$ cat config.mk
export PLATFORM = asap7
export DESIGN_NAME = tcp_session_handler_hls_deadlock_reporter
export DESIGN_NICKNAME = d
export VERILOG_FILES = /design/src/rtl/tcp_session_handler_deadlock_pkg.sv /design/src/rtl/tcp_session_handler_stall_counter.sv /design/src/rtl/tcp_session_handler_hls_deadlock_reporter.sv
export SDC_FILE = /design/constraint.sdc
export NUM_CORES = 1
export LEC_CHECK = 0
export ABC_CLOCK_PERIOD_IN_PS = 735
export BUFFER_PORTS_ARGS = -buffer_cell BUFx2_ASAP7_75t_R
export CORE_AREA = 1 1 10.6 10.8
export CORNER = TC
export DETAILED_ROUTE_END_ITERATION = 12
export DIE_AREA = 0 0 11.6 11.8
export PLACE_DENSITY = 0.84
export REMOVE_ABC_BUFFERS = 1
export SETUP_SLACK_MARGIN = 15.0
export SKIP_LAST_GASP = 1
export SYNTH_ARGS = -nofsm -noshare
export SYNTH_HDL_FRONTEND = slang
export SYNTH_HIERARCHICAL = 1
export SYNTH_MINIMUM_KEEP_SIZE = 0
export SYNTH_SLANG_ARGS = --single-unit
$ cat constraint.sdc
# times in ps, capacitances in fF
create_clock -name clock -period 735 [get_ports clock]
set_clock_uncertainty 5 [all_clocks]
set_input_delay 147 -clock clock [delete_from_list [all_inputs] [get_ports clock]]
set_output_delay 147 -clock clock [all_outputs]
set_load 2 [all_outputs]
$ cat src/rtl/tcp_session_handler_deadlock_pkg.sv
`default_nettype none
// ============================================================================
//  Module      : tcp_session_handler_deadlock_pkg
//  Description : Shared types and constants for the HLS deadlock reporter.
//                FSM state encoding, report field widths and the diagnostic
//                record layout.
//  Ports       : none (package)
//  Revision    : 1.0 - initial release
// ============================================================================
package tcp_session_handler_deadlock_pkg;

  localparam int MON_ID_W   = 8;
  localparam int TS_W       = 32;
  // Widest AXIS block vector a report record can carry.
  localparam int AXIS_MAX_W = 32;

  typedef enum logic [1:0] {
    ST_IDLE   = 2'd0,
    ST_REPORT = 2'd1,
    ST_HALT   = 2'd2
  } fsm_state_e;

  typedef struct packed {
    logic [MON_ID_W-1:0]   mon_id;
    logic [AXIS_MAX_W-1:0] axis_mask;
    logic [TS_W-1:0]       timestamp;
  } rpt_rec_t;

endpackage
`default_nettype wire

$ cat src/rtl/tcp_session_handler_stall_counter.sv
`default_nettype none
// ============================================================================
//  Module      : tcp_session_handler_stall_counter
//  Description : Counts consecutive cycles a single monitor reports `block`.
//                Saturates at THRESHOLD and flags `trip` only on the
//                THRESHOLD-th consecutive blocked cycle.
//  Ports       : clock  - clock
//                reset  - synchronous active-high reset
//                clear  - re-arm, zeroes the counter
//                block  - monitor block flag
//                trip   - combinational, high on the qualifying cycle
//  Revision    : 1.0 - initial release
// ============================================================================
module tcp_session_handler_stall_counter #(
  parameter int THRESHOLD = 1024,
  parameter int CNT_W     = 16
) (
  input  logic clock,
  input  logic reset,
  input  logic clear,
  input  logic block,
  output logic trip
);

  localparam logic [CNT_W-1:0] c_SAT  = CNT_W'(THRESHOLD);
  localparam logic [CNT_W-1:0] c_LAST = CNT_W'(THRESHOLD - 1);

  logic [CNT_W-1:0] r_cnt;

  always_ff @(posedge clock) begin
    if (reset || clear) begin
      r_cnt <= '0;
    end else if (!block) begin
      r_cnt <= '0;
    end else if (r_cnt != c_SAT) begin
      r_cnt <= r_cnt + CNT_W'(1);
    end
  end

  // Once saturated the counter sits at THRESHOLD, which never equals
  // THRESHOLD-1, so a stuck block does not re-trip.
  assign trip = block && (r_cnt == c_LAST);

endmodule
`default_nettype wire

$ cat src/rtl/tcp_session_handler_hls_deadlock_reporter.sv
`default_nettype none
// ============================================================================
//  Module      : tcp_session_handler_hls_deadlock_reporter
//  Description : Qualifies HLS deadlock-monitor block flags as a deadlock once
//                one has been high for THRESHOLD consecutive cycles, captures
//                the tripping monitor, the AXIS stall flags and a timestamp,
//                and emits one report record over valid/ready.
//  Ports       : clock, reset         - clock, synchronous active-high reset
//                mon_block[NUM_MON]   - monitor block flags
//                axis_block_sigs      - AXIS stall flags sampled on trip
//                clear                - re-arm request
//                rpt_valid/rpt_ready  - report handshake
//                rpt_mon_id[8]        - tripping monitor index
//                rpt_axis_mask        - captured AXIS stall flags
//                rpt_timestamp[32]    - cycle count on the trip cycle
//                deadlock             - sticky deadlock flag
//  Revision    : 1.0 - initial release
// ============================================================================
module tcp_session_handler_hls_deadlock_reporter
  import tcp_session_handler_deadlock_pkg::*;
#(
  parameter int NUM_MON   = 1,
  parameter int NUM_AXIS  = 5,
  parameter int THRESHOLD = 1024,
  parameter int CNT_W     = 16
) (
  input  logic                clock,
  input  logic                reset,
  input  logic [NUM_MON-1:0]  mon_block,
  input  logic [NUM_AXIS-1:0] axis_block_sigs,
  input  logic                clear,
  output logic                rpt_valid,
  input  logic                rpt_ready,
  output logic [MON_ID_W-1:0] rpt_mon_id,
  output logic [NUM_AXIS-1:0] rpt_axis_mask,
  output logic [TS_W-1:0]     rpt_timestamp,
  output logic                deadlock
);

  localparam logic [1:0] c_S_IDLE   = ST_IDLE;
  localparam logic [1:0] c_S_REPORT = ST_REPORT;
  localparam logic [1:0] c_S_HALT   = ST_HALT;

  // Reject parameter sets the monitor id or stall counter cannot represent.
  if (NUM_MON < 1 || NUM_MON > 255 || THRESHOLD < 1 ||
      NUM_AXIS < 1 || NUM_AXIS > AXIS_MAX_W || CNT_W < 1 ||
      (CNT_W < 32 && ((64'd1 << CNT_W) <= 64'(THRESHOLD)))) begin : g_param_check
    $error("tcp_session_handler_hls_deadlock_reporter: illegal NUM_MON/NUM_AXIS/THRESHOLD/CNT_W");
  end

  logic [NUM_MON-1:0]  w_trip;
  logic                w_any_trip;
  logic [MON_ID_W-1:0] w_win_idx;
  rpt_rec_t            w_rec;

  logic [1:0]          r_state;
  logic                r_deadlock;
  logic [TS_W-1:0]     r_ts;
  rpt_rec_t            r_rec;

  for (genvar gi = 0; gi < NUM_MON; gi++) begin : g_mon
    tcp_session_handler_stall_counter #(
      .THRESHOLD (THRESHOLD),
      .CNT_W     (CNT_W)
    ) u_stall_counter (
      .clock (clock),
      .reset (reset),
      .clear (clear),
      .block (mon_block[gi]),
      .trip  (w_trip[gi])
    );
  end

  // Lowest index wins: scan downward so the last hit is the smallest.
  always_comb begin
    w_any_trip = |w_trip;
    w_win_idx  = '0;
    for (int i = NUM_MON - 1; i >= 0; i--) begin
      if (w_trip[i]) begin
        w_win_idx = MON_ID_W'(i);
      end
    end
  end

  always_comb begin
    w_rec           = '0;
    w_rec.mon_id    = w_win_idx;
    w_rec.axis_mask = AXIS_MAX_W'(axis_block_sigs);
    w_rec.timestamp = r_ts;
  end

  // Free-running timestamp; clear deliberately has no effect on it.
  always_ff @(posedge clock) begin
    if (reset) begin
      r_ts <= '0;
    end else begin
      r_ts <= r_ts + TS_W'(1);
    end
  end

  // clear outranks both a same-cycle trip and a same-cycle handshake.
  always_ff @(posedge clock) begin
    if (reset) begin
      r_state    <= c_S_IDLE;
      r_deadlock <= 1'b0;
      r_rec      <= '0;
    end else if (clear) begin
      r_state    <= c_S_IDLE;
      r_deadlock <= 1'b0;
    end else begin
      case (r_state)
        c_S_IDLE: begin
          if (w_any_trip) begin
            r_rec      <= w_rec;
            r_deadlock <= 1'b1;
            r_state    <= c_S_REPORT;
          end
        end
        c_S_REPORT: begin
          if (rpt_ready) begin
            r_state <= c_S_HALT;
          end
        end
        c_S_HALT: begin
          r_state <= c_S_HALT;
        end
        default: begin
          r_state <= c_S_IDLE;
        end
      endcase
    end
  end

  assign rpt_valid     = (r_state == c_S_REPORT);
  assign deadlock      = r_deadlock;
  assign rpt_mon_id    = r_rec.mon_id;
  assign rpt_axis_mask = r_rec.axis_mask[NUM_AXIS-1:0];
  assign rpt_timestamp = r_rec.timestamp;

endmodule
`default_nettype wire

* Word-level counts from Yosys, hierarchy flattened
Index checks and enable logic that the tools add are counted.
Widths: inputs -> output; s select.
** Cells by class
- Add/subtract/negate cells :: 2
- Equal/unequal tests :: 6
- Mux-type cells :: 3
- Bitwise operators :: 2
- Reductions and logical operators :: 8
** Operators with widths (count)
- $add 32x1->32 const B :: 1
- $add 16x1->16 const B :: 1
- $eq 16x10->1 const B :: 1
- $ne 16x11->1 const B :: 1
- $pmux 2 s3 :: 1
- $mux 2 :: 2
- $ne 2x1->1 const B :: 2
- $reduce_and 2->1 :: 2
- $reduce_or 2->1 :: 2
- $reduce_and 3->1 :: 1
- $eq 2x1->1 const B :: 1
- $eq 2x2->1 const B :: 1
- $logic_not 2->1 :: 1
- $not 1->1 :: 2
- $logic_and 1x1->1 :: 1
- $logic_or 1x1->1 :: 1
** Storage, ports and cells
- Bits in registers :: 88
- Output and inout bits :: 47
- Logic and storage cells :: 27

* Depth between registers and ports, before layout
- Word-level depth :: 4
- Depth in mapped cells :: 10

* By module
The synthesis kept the hierarchy.
** Modules (own cells, without submodules)
- tcp_session_handler_hls_deadlock_reporter :: times used 1, cells an instance 359, area an instance 44.746 um^2, seq. area each 20.995 um^2
- tcp_session_handler_stall_counter :: times used 1, cells an instance 76, area an instance 10.454 um^2, seq. area each 4.666 um^2

* Least setup slack after synthesis
No wires, ideal clock.
- Path kind :: reg-to-reg
- Start point :: register g_mon[0].u_stall_counter.r_cnt[0]
- End point :: register r_rec (netlist bit rpt_timestamp[17])
- Setup time :: 20.1 ps
- Data arrival time :: 371.9 ps
- Setup slack :: 338.0 ps
- Cell stages (with the launch flop) :: 11
- Period minus slack after synthesis :: 397.0 ps
- Cells stage by stage :: DFFHQNx1 OR5x1 BUFx6f OR3x1 INVx1 AND4x1 AND3x1 BUFx2 BUFx2 AO21x1 OA211x2
** On the way
- Cells in the longest elaborated chain, start to end :: 3
** Ends and longest elaborated chain
- start, declared :: RTL line tcp_session_handler_stall_counter.sv:28 : logic [CNT_W-1:0] r_cnt;
- start signal, assigned :: RTL line tcp_session_handler_stall_counter.sv:36 : r_cnt <= r_cnt + CNT_W'(1);
- $eq 16x10->1 :: RTL line tcp_session_handler_stall_counter.sv:42 : assign trip = block && (r_cnt == c_LAST);
- $logic_and 1x1->1 :: RTL line tcp_session_handler_stall_counter.sv:42
- net w_any_trip :: RTL line tcp_session_handler_hls_deadlock_reporter.sv:52 : logic w_any_trip;
- $reduce_and 3->1 (no line)
- end signal, assigned :: RTL line tcp_session_handler_hls_deadlock_reporter.sv:114 : r_rec <= w_rec;
- end, declared :: RTL line tcp_session_handler_hls_deadlock_reporter.sv:59 : rpt_rec_t r_rec;
The timed path passes the listed nets, and every way through them passes these cells.
A chain may end at the register's enable or synchronous reset.

* Worst setup path in the final report
- Start point :: register g_mon[0].u_stall_counter.r_cnt[0]
- End point :: register r_rec (netlist bit rpt_timestamp[31])
Same word-level chain as after synthesis.

==> flow_summary.toml <==
[drt]
via_per_inst = 6.71
wl_per_cell_um = 1.60
wl_um = 875
drt_iter0_markers = 101
drc = 0
antenna_left = 0
dr.pass1.iters = 4
vias = 3675

[cts]
path_clk_slew_ps = 40
cts_buffers = 9
cts_resized = 0
post-cts-setup-buffers = 0
root_buffer = "BUFx2"
htree_levels = 3
cts_buffer_depth = 2
cts_tree = "done"
hold_buffers = 0
clk_latency_ps = 68
cts.sinks = 88

[global_routing]
grt_pass1_wl_um = 1470
grt.busiest_layer = "M2"
grtUsagem2_pct = 18.4
gr-total-overflow = 0
grt.m3_usage_pct = 15.4
m4_usage_pct = 2.27
grt_usage_pct = 8.04
grt_pass1_vias = 3439
grt_max_degree = 68

[floorplan]
core-area_um2 = 92.9
die_h_um = 11.8
fp-row-count = 36
design.die.area_um2 = 137
io-pin-count = 57
initial_core_util_pct = 59.4
die_w_um = 11.6

[finish]
num_antenna_cells = 0
finalCoreUtilization_pct = 65.4
drive_gt1_share_pct = 30.7
syn_to_final_growth_pct = 10.1
fin_cells = 548
nets = 481

[synth]
avgSynthCellArea_um2 = 0.127
synthFlopType = "DFFHQNx1"
synth_seq_cells = 88
ys_warn_count = 33
synthMostInstantiatedCell = "DFFHQNx1"
yosysSeqAreaShare_pct = 46.5
synth_cells = 435
synth-async-reset-ratio_pct = 0
ys_types = 26
synthTopCellsByArea = "DFFHQNx1 46%, OA211x2 8.9%, AO21x1 6.3%, INVx1 6.3%, AND3x1 4.4%"
synthTopCellsByCount = "88 x DFFHQNx1, 79 x INVx1, 42 x OA211x2"
yosysTopAreaCell = "DFFHQNx1"
syn_area_um2 = 55.2
synth_top_area_share_pct = 46.5

[sta]
setup_viol = 0
min_period_ps = 448
slew_headroom_pct = 23.4
tightest_slew_ps = 245
holdWs_ps = 51.0
rsz0062_at_grt = "false"
finalSetupTns_ps = 0
fin_crit_sh_pct = 60.9
max_freq_mhz = 2230
slew_violations = 0
finalHoldViolations = 0

[critical_path]
rrSetupSlack_ps = 287
cpPeakStageDelay_ps = 79
cp_top_family = "simple AND/OR/NAND/NOR gates"
cp_data_arrival_time_ps = 507
reg2reg_depth = 7
path_cells = "OR5x1 -> OR3x1 -> INVx1 -> AND4x1 -> AND3x1 -> NAND2x1 -> OA211x2"
r2r_start = "g_mon[0].u_stall_counter/r_cnt[0]"
path_buf_inv = 1
crit_required_ps = 795
cpMaxStageDelayCell = "NAND2x1"
timing.rr.end = "rpt_timestamp[31]"
startpoint_type = "flip-flop"
crit_type = "flip-flop to flip-flop"
cp_max_fo = 37
endpoint_kind = "flip-flop"

[hold_path]
min_to = "r_ts[27]"
min_from = "r_ts[27]"
hp-class = "flip-flop to flip-flop"
holdPathStages = 1

[flow_run]
cap_violations = 0

[power]
power_density_nw_per_um2 = 3920
ir_drop_uv = 1340
power.leakage_nw = 59.2

[placed_design]
hpwl_um = 601
io_buffers = 48
dp_cells = 532
gp_congestion = 0.519

[outcome]
status = "complete, no violations"
==> worst register-to-register path, stage delays in order (launching register included) <==
cell and delay [ps]:
DFFHQNx1 76, OR5x1 79, OR3x1 50, INVx1 17, AND4x1 34, AND3x1 31
NAND2x1 80, OA211x2 74
==> area by class of cell <==
type / instances / area [um^2]
clock buffer: 14 / 1.69
clock inverter: 2 / 0.175
fill: 507 / 32.1
inverter: 79 / 3.47
multi-input combinational: 235 / 23.6
sequential: 88 / 25.7
tap: 72 / 2.10
tie: 8 / 0.350
timing repair buffer: 50 / 3.67
==> metal layers <==
layer  wire (um)  vias to the layer above
M7             0                        -
M6             0                        0
M5            39                        0
M4            68                       39
M3           410                      164
M2           356                     1952
M1             -                     1520
==> kinds of logic after synthesis <==
group | synth area share, %
AOI/OAI and AO/OA | 20.7
xor gates and xnor gates | 2.03
buffers and inverters | 10.6
DFF | 46.5
other | 0.0792
and+or+nand+nor | 20.1
==> through the flow <==
step                      instance area [um^2]  setup slack, ps  power [W]
after CTS                                 60.8              288   0.000239
final                                     60.8              287   0.000238
after floorplan                           53.1              192   0.000153
after global routing                      60.8              270   0.000244
after detailed placement                  58.9              292   0.000155
after global placement                    58.9              301   0.000155
==> flip-flops by register name, summed over array words and instances (netlist names) <==
| register | cells |
|---|---|
| g_mon.u_stall_counter/r_cnt | 16 |
| deadlock | 1 |
| rpt_timestamp | 32 |
| rpt_axis_mask | 5 |
| r_ts | 32 |
| r_state | 2 |
==> power by group <==
group | leakage (nW) | internal [W] | switching (W)
combinational | 37.5 | 0.00000226 | 0.00000466
clock | 2.35 | 0.0000423 | 0.0000477
sequential | 19.3 | 0.000141 | 0.000000574
total | 59.2 | 0.000185 | 0.0000530
==> placed cells by master, fill, tap and decap left out, types with 4 or more instances in the layout <==
cell type  synthesis  layout
TIELOx1            1       8
BUFx2             31      58
OR5x1              6       6
OR2x2             11      11
OA211x2           42      42
NAND2x1           18      18
OR3x1             17      17
XNOR2x2            4       4
NOR2x1             7       7
DFFHQNx1          88      88
OR4x1             13      13
AND2x2            10      10
OAI21x1           15      15
INVx1             79      78
AND3x1            28      28
OA21x2             4       4
AOI21x1            6       6
AO21x1            40      40
==> worst max-delay path by stage <==
stage / to / slack (ps) / cells after the start / startpoint
after detailed placement: rpt_timestamp[21] / 292 / 7 / g_mon[0].u_stall_counter/r_cnt[0]
after CTS: rpt_timestamp[31] / 288 / 7 / g_mon[0].u_stall_counter/r_cnt[0]
final: rpt_timestamp[31] / 287 / 7 / g_mon[0].u_stall_counter/r_cnt[0]
after floorplan: rpt_axis_mask[0] / 192 / 7 / g_mon[0].u_stall_counter/r_cnt[0]
after global routing: rpt_timestamp[29] / 270 / 7 / g_mon[0].u_stall_counter/r_cnt[0]
after global placement: rpt_timestamp[0] / 301 / 7 / g_mon[0].u_stall_counter/r_cnt[0]
No activity file was read; power rests on OpenSTA's default activity.
